==> config.mk <==
export PLATFORM = ihp-sg13g2
export DESIGN_NAME = pipe_stage_reg
export DESIGN_NICKNAME = d
export VERILOG_FILES = /design/src/rtl/pipe_stage_reg.sv
export SDC_FILE = /design/constraint.sdc
export NUM_CORES = 1
export LEC_CHECK = 0
export BUFFER_PORTS_ARGS = -buffer_cell sg13g2_buf_2
export CAP_MARGIN = 5
export CORE_ASPECT_RATIO = 0.75
export CORE_MARGIN = 20
export CORE_UTILIZATION = 55
export DETAILED_ROUTE_END_ITERATION = 10
export GPL_ROUTABILITY_DRIVEN = 0
export PLACE_DENSITY = 0.81
export SYNTH_ARGS = -nofsm -noshare
export SYNTH_HDL_FRONTEND = slang
export SYNTH_SLANG_ARGS = --single-unit
export TNS_END_PERCENT = 100
==> constraint.sdc <==
create_clock -name clk -period 1.6 [get_ports clk]
set_input_delay 0.24 -clock clk [delete_from_list [all_inputs] [get_ports clk]]
set_output_delay 0.24 -clock clk [all_outputs]
set_load 0.01 [all_outputs]
==> src/rtl/pipe_stage_reg.sv <==
// ============================================================================
// Module      : pipe_stage_reg
// Description : Parametrised inter-stage pipeline register with valid/ready
//               handshake, optional skid entry, flush and stall counter.
// Revision    : 1.0 - initial release
// ============================================================================
`default_nettype none

module pipe_stage_reg #(
    parameter int DATA_W = 101,
    parameter int CTRL_W = 5,
    parameter int SKID   = 1,
    parameter int CNT_W  = 16
) (
    input  logic              clk,
    input  logic              reset,
    input  logic              in_valid,
    output logic              in_ready,
    input  logic [DATA_W-1:0] in_data,
    input  logic [CTRL_W-1:0] in_ctrl,
    input  logic              flush,
    output logic              out_valid,
    input  logic              out_ready,
    output logic [DATA_W-1:0] out_data,
    output logic [CTRL_W-1:0] out_ctrl,
    output logic [CNT_W-1:0]  stall_cnt
);

    localparam logic [CNT_W-1:0] c_cnt_one = {{(CNT_W-1){1'b0}}, 1'b1};
    localparam logic [CNT_W-1:0] c_cnt_max = {CNT_W{1'b1}};

    // Main entry: always the word presented downstream
    logic              r_valid_m;
    logic [DATA_W-1:0] r_data_m;
    logic [CTRL_W-1:0] r_ctrl_m;
    logic [CNT_W-1:0]  r_stall_cnt;

    logic w_in_ready;
    logic w_acc;
    logic w_dep;
    logic w_stalled;

    assign w_acc     = in_valid & w_in_ready;
    assign w_dep     = r_valid_m & out_ready;
    assign w_stalled = r_valid_m & ~out_ready;

    generate
        if (SKID != 0) begin : g_skid
            logic              r_valid_s;
            logic [DATA_W-1:0] r_data_s;
            logic [CTRL_W-1:0] r_ctrl_s;

            // Ready depends only on state, so no combinational path from out_ready
            assign w_in_ready = ~r_valid_s;

            always_ff @(posedge clk) begin
                if (reset) begin
                    r_valid_m <= 1'b0;
                    r_data_m  <= '0;
                    r_ctrl_m  <= '0;
                    r_valid_s <= 1'b0;
                    r_data_s  <= '0;
                    r_ctrl_s  <= '0;
                end else if (flush) begin
                    r_valid_m <= 1'b0;
                    r_ctrl_m  <= '0;
                    r_valid_s <= 1'b0;
                    r_ctrl_s  <= '0;
                end else if (!r_valid_m || out_ready) begin
                    if (r_valid_s) begin
                        // Skid word is older than anything arriving now
                        r_valid_m <= 1'b1;
                        r_data_m  <= r_data_s;
                        r_ctrl_m  <= r_ctrl_s;
                        r_valid_s <= w_acc;
                        if (w_acc) begin
                            r_data_s <= in_data;
                            r_ctrl_s <= in_ctrl;
                        end
                    end else if (w_acc) begin
                        r_valid_m <= 1'b1;
                        r_data_m  <= in_data;
                        r_ctrl_m  <= in_ctrl;
                    end else begin
                        r_valid_m <= 1'b0;
                    end
                end else if (w_acc) begin
                    r_valid_s <= 1'b1;
                    r_data_s  <= in_data;
                    r_ctrl_s  <= in_ctrl;
                end
            end
        end else begin : g_noskid
            assign w_in_ready = ~r_valid_m | out_ready;

            always_ff @(posedge clk) begin
                if (reset) begin
                    r_valid_m <= 1'b0;
                    r_data_m  <= '0;
                    r_ctrl_m  <= '0;
                end else if (flush) begin
                    r_valid_m <= 1'b0;
                    r_ctrl_m  <= '0;
                end else if (w_acc) begin
                    r_valid_m <= 1'b1;
                    r_data_m  <= in_data;
                    r_ctrl_m  <= in_ctrl;
                end else if (w_dep) begin
                    r_valid_m <= 1'b0;
                end
            end
        end
    endgenerate

    // Counts stalled cycles regardless of flush; only reset clears it
    always_ff @(posedge clk) begin
        if (reset) begin
            r_stall_cnt <= '0;
        end else if (w_stalled && (r_stall_cnt != c_cnt_max)) begin
            r_stall_cnt <= r_stall_cnt + c_cnt_one;
        end
    end

    assign in_ready  = w_in_ready;
    assign out_valid = r_valid_m;
    assign out_data  = r_data_m;
    assign out_ctrl  = r_valid_m ? r_ctrl_m : '0;
    assign stall_cnt = r_stall_cnt;

endmodule

`default_nettype wire

# Word-level counts from Yosys, hierarchy flattened
# Index checks and enable logic that the tools add are counted.
# classes
n_addsub,1
eq_ne,2
muxes,16
n_bitwise,5
reduce_logical,9
# op_table
op,n
101-bit 2-to-1 mux,5
5-bit 2-to-1 mux,6
"16-bit by 1-bit adder with 16-bit output, second input constant",1
"16-bit inequality test, second input constant",1
1-bit 2-to-1 mux,5
2-bit AND reduction,2
2-bit nonzero test,2
1-bit NOT,3
3-bit AND reduction,1
1-bit AND,2
"2-bit inequality test, second input constant",1
2-bit OR reduction,1
1-bit logical AND,1
1-bit logical NOT,1
1-bit logical OR,1
# totals
reg_bits,230
in_bits,111
out_inout_bits,124
wordCells,40

# Longest topological paths before layout
# Gate-level depths: netlist (run 1).
# logic_depth
ltp_word,5
depth_mapped,9
depth_no_buf,4

# Worst setup path before layout (run 1)
# No wires, ideal clock.
# synth_path
kind,register to register
from,register r_stall_cnt[0] (netlist: stall_cnt[0])
to,register r_stall_cnt[10] (netlist: stall_cnt[10])
setup_ns,0.122
arrival_ns,1.070
t_required_ns,1.478
setup_slack_ns,0.409
stages_incl_launch_ff,7
path_buffers,2
period_less_slack_ns,1.191
path_cell_list,dfrbpq_1 -> buf_8 -> nand4_1 -> or2_2 -> buf_4 -> nor4_1 -> mux2_1
# synth_between
elab_chain_len,2
word_cells_on_any_way,3
classes_between,add/sub: 1; eq/ne: 1; reduce/logical: 1
# synth_rtl
item,line_no,source
from (decl),36,logic [CNT_W-1:0] r_stall_cnt;
from (signal assigned),120,r_stall_cnt <= r_stall_cnt + c_cnt_one;
branches (longest 2 deep; another with 16-bit by 1-bit adder with 16-bit output),--,
# Parallel ways; which one is timed is not known.
# A chain may end at the register's enable or synchronous reset.

# Final worst setup path (run 1)
# layout_path
from,register g_skid.r_valid_s
to,output in_ready
# layout_between
elab_chain_len,1
# layout_rtl
item,line_no,source
from (decl),49,logic r_valid_s;
from (signal assigned),75,r_valid_s <= w_acc;
1-bit NOT,54,assign w_in_ready = ~r_valid_s;
to (decl),18,"output logic in_ready,"
# Every way passes these cells.

==> impl_metrics.env, run 1 <==
export IMPL_run_status="complete, no violations"
export IMPL_reg2reg_slack_ns=0.22
export IMPL_synth_cells=1157
export IMPL_fp_dieArea_sq_um=53390
export IMPL_worstPathRequired_ns=1.36
export IMPL_track_usage=0.1036
export IMPL_layout_common_cells="257 x buf_2, 230 x dfrbpq_1, 230 x tiehi"
export IMPL_dr_pass1_iters=4
export IMPL_routed_wl_metal3_microns=18240
export IMPL_overflow=0
export IMPL_min_delay_start="in_data[86]"
export IMPL_r2r_start="g_skid.r_valid_s"
export IMPL_rsz0062_at_grt="no"
export IMPL_p_per_area_nw_per_um2=538.2
export IMPL_post_place_cells=1671
export IMPL_fmax_mhz=667.9
export IMPL_drc=0
export IMPL_synthTopCellsByArea="dfrbpq_1 56%, mux2_1 11%, nor2_1 8.2%"
export IMPL_grt_pass1_wl_microns=66010
export IMPL_diodes=0
export IMPL_tritoncts="built"
export IMPL_cts_setup_buffers=0
export IMPL_avgSynthCellArea_sq_um=17.29
export IMPL_synth_area_sq_um=20000
export IMPL_hold_class="input port to flip-flop"
export IMPL_totalWireLength_microns=42660
export IMPL_h_tree_depth=3
export IMPL_dieHeight_microns=205.2
export IMPL_numPortBuffers=234
export IMPL_final_common_cell="buf_2"
export IMPL_cts_buffers_inserted=38
export IMPL_synth_warnings=1
export IMPL_vias=9196
export IMPL_nets=1822
export IMPL_hold_end="g_skid.r_data_s[86]"
export IMPL_grt_pass1_vias=9756
export IMPL_worstHoldPathCells=3
export IMPL_die_w_microns=260.2
export IMPL_placementRows=42
export IMPL_antenna_found_initial=0
export IMPL_stdcell_count=1713
export IMPL_worst_path_max_fanout=8
export IMPL_initial_core_util=0.5731
export IMPL_synth_cell_type_count=29
export IMPL_drive_above_1_share=0.1874
export IMPL_coreArea_sq_um=34900
export IMPL_yosys_area_top_type="dfrbpq_1"
export IMPL_well_tap_count=0
export IMPL_peakVddDrop_mv=9.508
export IMPL_ant_nets=0
export IMPL_grt_max_degree=9
export IMPL_rr_worst_depth=7
export IMPL_via_per_inst=5.368
export IMPL_final_setup_worst_slack_ns=0.1028
export IMPL_leakage_nw=722.2
export IMPL_critPathArrivalTime_ns=1.26
export IMPL_worst_setup_path_type="flip-flop to output port"
export IMPL_cts_buffer_depth=3
export IMPL_fin_skew_ns=0.01212
export IMPL_io_pins=235
export IMPL_post_dp_hpwl_microns=33800
export IMPL_drtIter0Drc=427
export IMPL_drt_metal2_wl_microns=23700
export IMPL_drv_fanout=0
export IMPL_worst_slew_pin_slew_ns=0.3268
export IMPL_r2r_end="out_data[85]"
export IMPL_end_kind="output port"
export IMPL_clk_latency_ns=0.29
export IMPL_yosysSeqAreaShare=0.5633
export IMPL_finalSetupTns_ns=0
export IMPL_wl_metal4_microns=719
export IMPL_hold_viol_final=0
export IMPL_wl_per_cell_microns=24.90
export IMPL_path_clk_slew_ns=0.03
export IMPL_slew_violations=0
export IMPL_post_route_period_util=0.9358
export IMPL_fin_crit_ns=1.497
export IMPL_synth_top_area_frac=0.5633
export IMPL_slew_limit_headroom=0.8697
export IMPL_pre_cts_ws_ns=0.1579
export IMPL_synth_seq_cells=230
export IMPL_setup_viol=0
export IMPL_cap_violations=0
export IMPL_worstSetupStartpointType="flip-flop"
export IMPL_area_growth_pct=29.52
export IMPL_clockRootBuffer="buf_8"
export IMPL_cts_num_sinks=230
state kept, by name, summed over array words and instances, names as in the netlist:
| signal | flops |
|---|---|
| g_skid.r_data_s | 101 |
| out_data | 101 |
| stall_cnt | 16 |
| g_skid.r_ctrl_s | 5 |
| r_ctrl_m | 5 |
| g_skid.r_valid_s | 1 |
| out_valid | 1 |
layer usage:
| metal | track usage | share of wire | up-vias |
|---|---|---|---|
| Metal1 | - | - | 4900 |
| Metal5 | 0 | 0 | - |
| Metal2 | 0.2651 | 0.56 | 4168 |
| Metal4 | 0.0007393 | 0.017 | 0 |
| Metal3 | 0.1607 | 0.43 | 128 |
logic make-up (layout without fill, tap and decap cells):
group	Yosys count	after routing	synth area share
and+or+nand+nor	594	594	0.2345
DFF	230	230	0.5633
muxes	117	117	0.1061
AOI/OAI and AO/OA	113	113	0.05179
buffers and inverters	102	429	0.04399
other	1	230	0.0003628
area by class of cell:
| cell class | count | area [sq um] |
|---|---|---|
| clock buffers | 41 | 1664 |
| flip-flops and latches | 230 | 11270 |
| clock inverters | 1 | 7.258 |
| fillers | 1562 | 8992 |
| repair buffers | 379 | 3398 |
| tie cells | 230 | 1669 |
| multi-input cells | 824 | 7860 |
| inverters | 8 | 43.55 |
worst max-delay path, stage by stage (launching register included):
cell and delay, ns:
dfrbpq_1 0.25, buf_4 0.17, buf_1 0.21, buf_2 0.21
inv_1 0.05, buf_2 0.08
synth_stat cells:
cell	n
dfrbpq_1	230
nor2_1	227
nand2_1	207
mux2_1	117
nor3_1	116
a21oi_1	109
buf_2	46
buf_1	42
nor2b_1	12
inv_1	8
and2_1	6
nand3_1	6
buf_4	3
buf_8	3
nor4_1	3
nor4_2	3
a221oi_1	2
nand4_1	2
nor3_2	2
o21ai_1	2
or2_1	2
or3_1	2
and3_1	1
and4_1	1
nand2b_1	1
nand3b_1	1
or2_2	1
or4_1	1
tiehi	1
per-stage QoR:
stage,total power (W),hold WS [ns],utilization,area [sq um]
global route,0.01427,0.1069,0.7424,25910
global placement,0.008948,0.2840,0.6941,24230
finish,0.01395,0.1315,0.7424,25910
CTS,0.01396,0.1062,0.7420,25900
detailed placement,0.008966,0.2900,0.6941,24230
floorplan,0.008574,0.2777,-,21670
where the power goes:
part	total [W]	switching [W]	internal, W
Sequential	0.00809	0.0000640	0.00803
Clock	0.00503	0.00171	0.00332
Combinational	0.000829	0.000465	0.000364
worst max-delay path by stage:
| stage | start | to | slack, ns |
|---|---|---|---|
| after floorplan | stall_cnt[0] | stall_cnt[10] | 0.41 |
| after global placement | stall_cnt[5] | stall_cnt[9] | 0.24 |
| after detailed placement | stall_cnt[5] | stall_cnt[9] | 0.16 |
| after CTS | g_skid.r_valid_s | in_ready | 0.07 |
| after global routing | g_skid.r_valid_s | in_ready | 0.02 |
| final | g_skid.r_valid_s | in_ready | 0.10 |
what timing repair did:
action / 4_1_cts / 5_1_grt
hold buffers: 0 / 0
resized for setup: 1 / 1
pin swaps: 0 / 0
endpoints found under the setup margin: 1 / 2
Power figures use the tool's default switching activity.
==> inputs of run 2 (changes only) <==
==> constraint.sdc (replaced) <==
create_clock -name clk -period 1.6 [get_ports clk]
set_input_delay 0.16 -clock clk [delete_from_list [all_inputs] [get_ports clk]]
set_output_delay 0.16 -clock clk [all_outputs]
set_load 0.01 [all_outputs]
==> run 2 against run 1 <==
  * Clock skew is 0.0026 ns lower
  * Sequential power hardly changed
  * Register-to-register slack worse by 0.03 ns
  * Fmax is 1.5% higher
  * Core utilization is 0.33 points lower
==> impl_metrics.env, run 2 (same netlist as run 1, synthesis figures left out) <==
export IMPL_drive_above_1_share=0.1743
export IMPL_cts_buffer_depth=3
export IMPL_hold_viol_final=0
export IMPL_slew_violations=0
export IMPL_rsz0062_at_grt="no"
export IMPL_intPower_w=0.01170
export IMPL_dr_pass1_iters=5
export IMPL_end_kind="output port"
export IMPL_pwr_share_seq=0.582
export IMPL_wl_per_cell_microns=24.68
export IMPL_grt_max_degree=9
export IMPL_stdcell_area_sq_um=25800
export IMPL_cts_num_sinks=230
export IMPL_dieHeight_microns=205.2
export IMPL_clockRootBuffer="buf_8"
export IMPL_clk_latency_ns=0.29
export IMPL_leakage_nw=724.6
export IMPL_ant_nets=0
export IMPL_stdcell_count=1710
export IMPL_post_dp_hpwl_microns=33560
export IMPL_layout_common_cells="241 x buf_2, 230 x dfrbpq_1, 230 x tiehi"
export IMPL_drtIter0Drc=463
export IMPL_slew_limit_headroom=0.8865
export IMPL_die_w_microns=260.2
export IMPL_nets=1819
export IMPL_busiest_layer="Metal2"
export IMPL_h_tree_depth=3
export IMPL_peakVddDrop_mv=14.04
export IMPL_fin_crit_ns=1.475
export IMPL_switchingPower_w=0.002200
export IMPL_cts_resized_gates=0
export IMPL_tritoncts="built"
export IMPL_post_place_cells=1668
export IMPL_setup_viol=0
export IMPL_clkPwrFrac=0.359
export IMPL_grt_pass1_vias=9670
export IMPL_grtUsagemetal2=0.2621
export IMPL_worstSetupStartpointType="flip-flop"
export IMPL_cts_buffers_inserted=38
export IMPL_postCtsHoldBufs=0
export IMPL_dpl_cell_area_sq_um=24120
export IMPL_io_pins=235
export IMPL_initial_core_util=0.5731
export IMPL_run_status="complete, no violations"
export IMPL_path_clk_slew_ns=0.02
export IMPL_hold_class="input port to flip-flop"
export IMPL_fp_dieArea_sq_um=53390
export IMPL_worstPathRequired_ns=1.44
export IMPL_area_growth_pct=28.95
export IMPL_diodes=0
export IMPL_numPortBuffers=234
export IMPL_post_route_period_util=0.9220
export IMPL_worst_setup_path_type="flip-flop to output port"
export IMPL_cts_setup_buffers=0
export IMPL_overflow=0
export IMPL_worst_slew_pin_slew_ns=0.2845
export IMPL_totalWireLength_microns=42210
export IMPL_use_metal4=0.0007393
export IMPL_reg2reg_slack_ns=0.19
export IMPL_worst_path_max_fanout=8
export IMPL_power_switching_share=0.1582
export IMPL_critPathArrivalTime_ns=1.32
export IMPL_vias=9224
export IMPL_track_usage=0.1025
export IMPL_fin_skew_ns=0.009486
export IMPL_well_tap_count=0
export IMPL_pwr_share_comb=0.059
export IMPL_coreArea_sq_um=34900
export IMPL_grt_pass1_wl_microns=65560
export IMPL_drc=0
export IMPL_p_per_area_nw_per_um2=538.9
export IMPL_placementRows=42
export IMPL_gr_usage_metal3=0.1592
export IMPL_finalSetupTns_ns=0
export IMPL_cap_violations=0
export IMPL_drv_fanout=0
export IMPL_fmax_mhz=677.9
export IMPL_via_per_inst=5.394
export IMPL_final_common_cell="buf_2"
export IMPL_antenna_found_initial=0
==> run 2: stage by stage <==
| step | utilization | setup WS, ns | hold slack [ns] | total power [W] |
|---|---|---|---|---|
| floorplan | - | 0.4085 | 0.2658 | 0.008574 |
| global placement | 0.6912 | 0.2268 | 0.2832 | 0.008943 |
| detailed placement | 0.6912 | 0.1905 | 0.2892 | 0.008961 |
| CTS | 0.7391 | 0.1012 | 0.02559 | 0.01394 |
| global route | 0.7391 | 0.01197 | 0.01772 | 0.01425 |
| finish | 0.7391 | 0.1248 | 0.04865 | 0.01390 |
==> run 2: worst max-delay path, stage by stage, from the launching register on <==
cell and delay (ns):
dfrbpq_1 0.20, buf_1 0.17, buf_1 0.22, buf_1 0.26, inv_1 0.07, buf_2 0.09
==> run 2: metal layers <==
layer   part of all wire  wire (microns)
Metal5                 0               0
Metal4             0.023             960
Metal3              0.43           18120
Metal2              0.55           23130
==> run 2: path summary, 6_finish.rpt <==
| check | endpoint | from | cells after the start |
|---|---|---|---|
| setup / recovery | in_ready | g_skid.r_valid_s | 5 |
| hold / removal | g_skid.r_data_s[100] | in_data[100] | 3 |
| hold reg to reg | g_skid.r_data_s[59] | g_skid.r_data_s[59] | 2 |
| setup reg to reg | g_skid.r_data_s[48] | out_valid | 7 |
==> run 2: cell type report <==
cell class              count  area, sq um
flip-flops and latches    230        11270
fillers                  1563         9106
multi-input cells         824         7849
repair buffers            376         3295
tie cells                 230         1669
clock buffers              41         1664
inverters                   8        43.55
clock inverters             1        7.258
==> run 2: power by group through the flow <==
stage	sequential, W	combinational (W)	clock [W]
2_1_floorplan	0.00817	0.000403	0
4_1_cts	0.00809	0.000817	0.00503
6_report	0.00809	0.000821	0.00499
3_3_place_gp	0.00815	0.000797	0
3_5_place_dp	0.00815	0.000809	0
5_1_grt	0.00810	0.000915	0.00523
==> inputs of run 3 (changes only) <==
--- a/config.mk
+++ b/config.mk
@@ -13,6 +13,7 @@
 export DETAILED_ROUTE_END_ITERATION = 10
 export GPL_ROUTABILITY_DRIVEN = 0
 export PLACE_DENSITY = 0.81
+export REMOVE_ABC_BUFFERS = 1
 export SYNTH_ARGS = -nofsm -noshare
 export SYNTH_HDL_FRONTEND = slang
 export SYNTH_SLANG_ARGS = --single-unit
==> run 3 against run 2 <==
  * Fmax increased by 1.5%
  * Cell area about the same
  * Clock skew decreased by 0.0062 ns
  * Clock-buffer cell count unchanged
  * Register-to-register slack got worse by 0.04 ns
  * Global-route usage increased by 0.22 points
  * Power about the same
  * Worst setup slack improved by 0.022 ns
  * Combinational power about the same
  * Largest cell class unchanged
==> impl_metrics.env, run 3 (same netlist as run 1, synthesis figures left out) <==
export IMPL_end_kind="flip-flop"
export IMPL_p_per_area_nw_per_um2=539.4
export IMPL_leakage_nw=726.7
export IMPL_path_clk_slew_ns=0.02
export IMPL_nets=1827
export IMPL_vias=9129
export IMPL_overflow=0
export IMPL_pre_cts_ws_ns=0.1630
export IMPL_clockRootBuffer="buf_8"
export IMPL_stdcell_area_sq_um=25790
export IMPL_final_common_cell="buf_2"
export IMPL_cts_setup_buffers=0
export IMPL_worst_hold_slack_ns=0.04646
export IMPL_rr_worst_depth=5
export IMPL_register_area_sq_um=11270
export IMPL_io_pins=235
export IMPL_slew_violations=0
export IMPL_fin_skew_ns=0.003257
export IMPL_h_tree_depth=3
export IMPL_placementRows=42
export IMPL_area_growth_pct=28.91
export IMPL_grt_max_degree=9
export IMPL_dr_pass1_iters=4
export IMPL_antenna_found_initial=0
export IMPL_cap_violations=0
export IMPL_rsz0062_at_grt="no"
export IMPL_final_setup_worst_slack_ns=0.1469
export IMPL_drv_fanout=0
export IMPL_diodes=0
export IMPL_ant_nets=0
export IMPL_critPathArrivalTime_ns=1.58
export IMPL_drive_above_1_share=0.1723
export IMPL_drtIter0Drc=445
export IMPL_stdcell_count=1718
export IMPL_cpMaxStageDelayCell="nor4_1"
export IMPL_post_place_cells=1676
export IMPL_run_status="complete, no violations"
export IMPL_worstSetupStartpointType="flip-flop"
export IMPL_setup_viol=0
export IMPL_fin_crit_ns=1.453
export IMPL_fmax_mhz=688.2
export IMPL_hold_viol_final=0
export IMPL_cts_buffers_inserted=38
export IMPL_worst_setup_path_type="flip-flop to flip-flop"
export IMPL_worstSetupPathDepth=5
export IMPL_cp_slowest_stage_delay_ns=0.38
export IMPL_post_dp_hpwl_microns=34030
export IMPL_peakVddDrop_mv=9.875
export IMPL_post_route_period_util=0.9082
export IMPL_grt_pass1_wl_microns=66370
export IMPL_totalWireLength_microns=42970
export IMPL_postCtsHoldBufs=0
export IMPL_coreArea_sq_um=34900
export IMPL_layout_common_cells="244 x buf_2, 230 x dfrbpq_1, 230 x tiehi"
export IMPL_critical_path_top_delay_family="simple AND/OR/NAND/NOR gates"
export IMPL_hold_class="input port to flip-flop"
export IMPL_initial_core_util=0.5731
export IMPL_worst_path_max_fanout=8
export IMPL_drc=0
export IMPL_path_buf_inv=1
export IMPL_worstPathRequired_ns=1.73
export IMPL_via_per_inst=5.314
export IMPL_cts_buffer_depth=3
export IMPL_fp_dieArea_sq_um=53390
export IMPL_multi_input_area_sq_um=7849
export IMPL_die_w_microns=260.2
export IMPL_cts_num_sinks=230
export IMPL_wl_per_cell_microns=25.01
export IMPL_cts_resized_gates=0
export IMPL_worstHoldPathCells=3
export IMPL_fillCellCount=1541
export IMPL_grt_pass1_vias=9679
export IMPL_crit_chain="nand3_1, nor4_1, buf_1, nand2_1, a221oi_1"
export IMPL_tritoncts="built"
export IMPL_numPortBuffers=234
export IMPL_slew_limit_headroom=0.8500
export IMPL_dieHeight_microns=205.2
export IMPL_track_usage=0.1047
export IMPL_clk_latency_ns=0.29
export IMPL_well_tap_count=0
export IMPL_dpl_cell_area_sq_um=24120
export IMPL_worst_slew_pin_slew_ns=0.3761
run 3: path summary, 6_finish.rpt:
path	slack, ns	startpoint	to
worst max-delay path	0.15	stall_cnt[9]	stall_cnt[3]
worst min-delay path	0.05	in_data[94]	g_skid.r_data_s[94]
worst max register to register	0.15	stall_cnt[9]	stall_cnt[3]
worst min register to register	0.29	g_skid.r_data_s[94]	g_skid.r_data_s[94]
run 3: final cells by class:
| type | instances | area share |
|---|---|---|
| timing repair buffer | 384 | 0.1274 |
| multi-input combinational | 824 | 0.3044 |
| clock buffer | 41 | 0.06452 |
| clock inverter | 1 | 0.0002815 |
| tie | 230 | 0.06473 |
| inverter | 8 | 0.001689 |
| sequential | 230 | 0.4370 |
run 3: tightest hold or removal path: stages:
cell	delay [ns]
buf_2	0.06
nand2_1	0.03
a21oi_1	0.04
run 3: per-layer routing:
layer   vias up  routed length (microns)  share of wire  global-route usage
Metal3      161                    19000           0.44              0.1700
Metal2     4059                    23170           0.54              0.2578
Metal1     4909                        -              -                   -
Metal5        -                        0              0                   0
Metal4        0                      795          0.019           0.0008215
run 3: metrics by stage:
step,total power [W],setup TNS [ns],util
2_1_floorplan,0.008538,-520.24,-
3_3_place_gp,0.008938,0,0.6905
3_5_place_dp,0.008959,0,0.6909
4_1_cts,0.01393,0,0.7388
5_1_grt,0.01424,0,0.7388
6_report,0.01391,0,0.7388
run 3: power breakdown:
group          total [W]  switching, W  internal [W]
clock network    0.00499       0.00168       0.00331
logic           0.000820      0.000466      0.000354
registers        0.00810     0.0000685       0.00803
total             0.0139       0.00221        0.0117
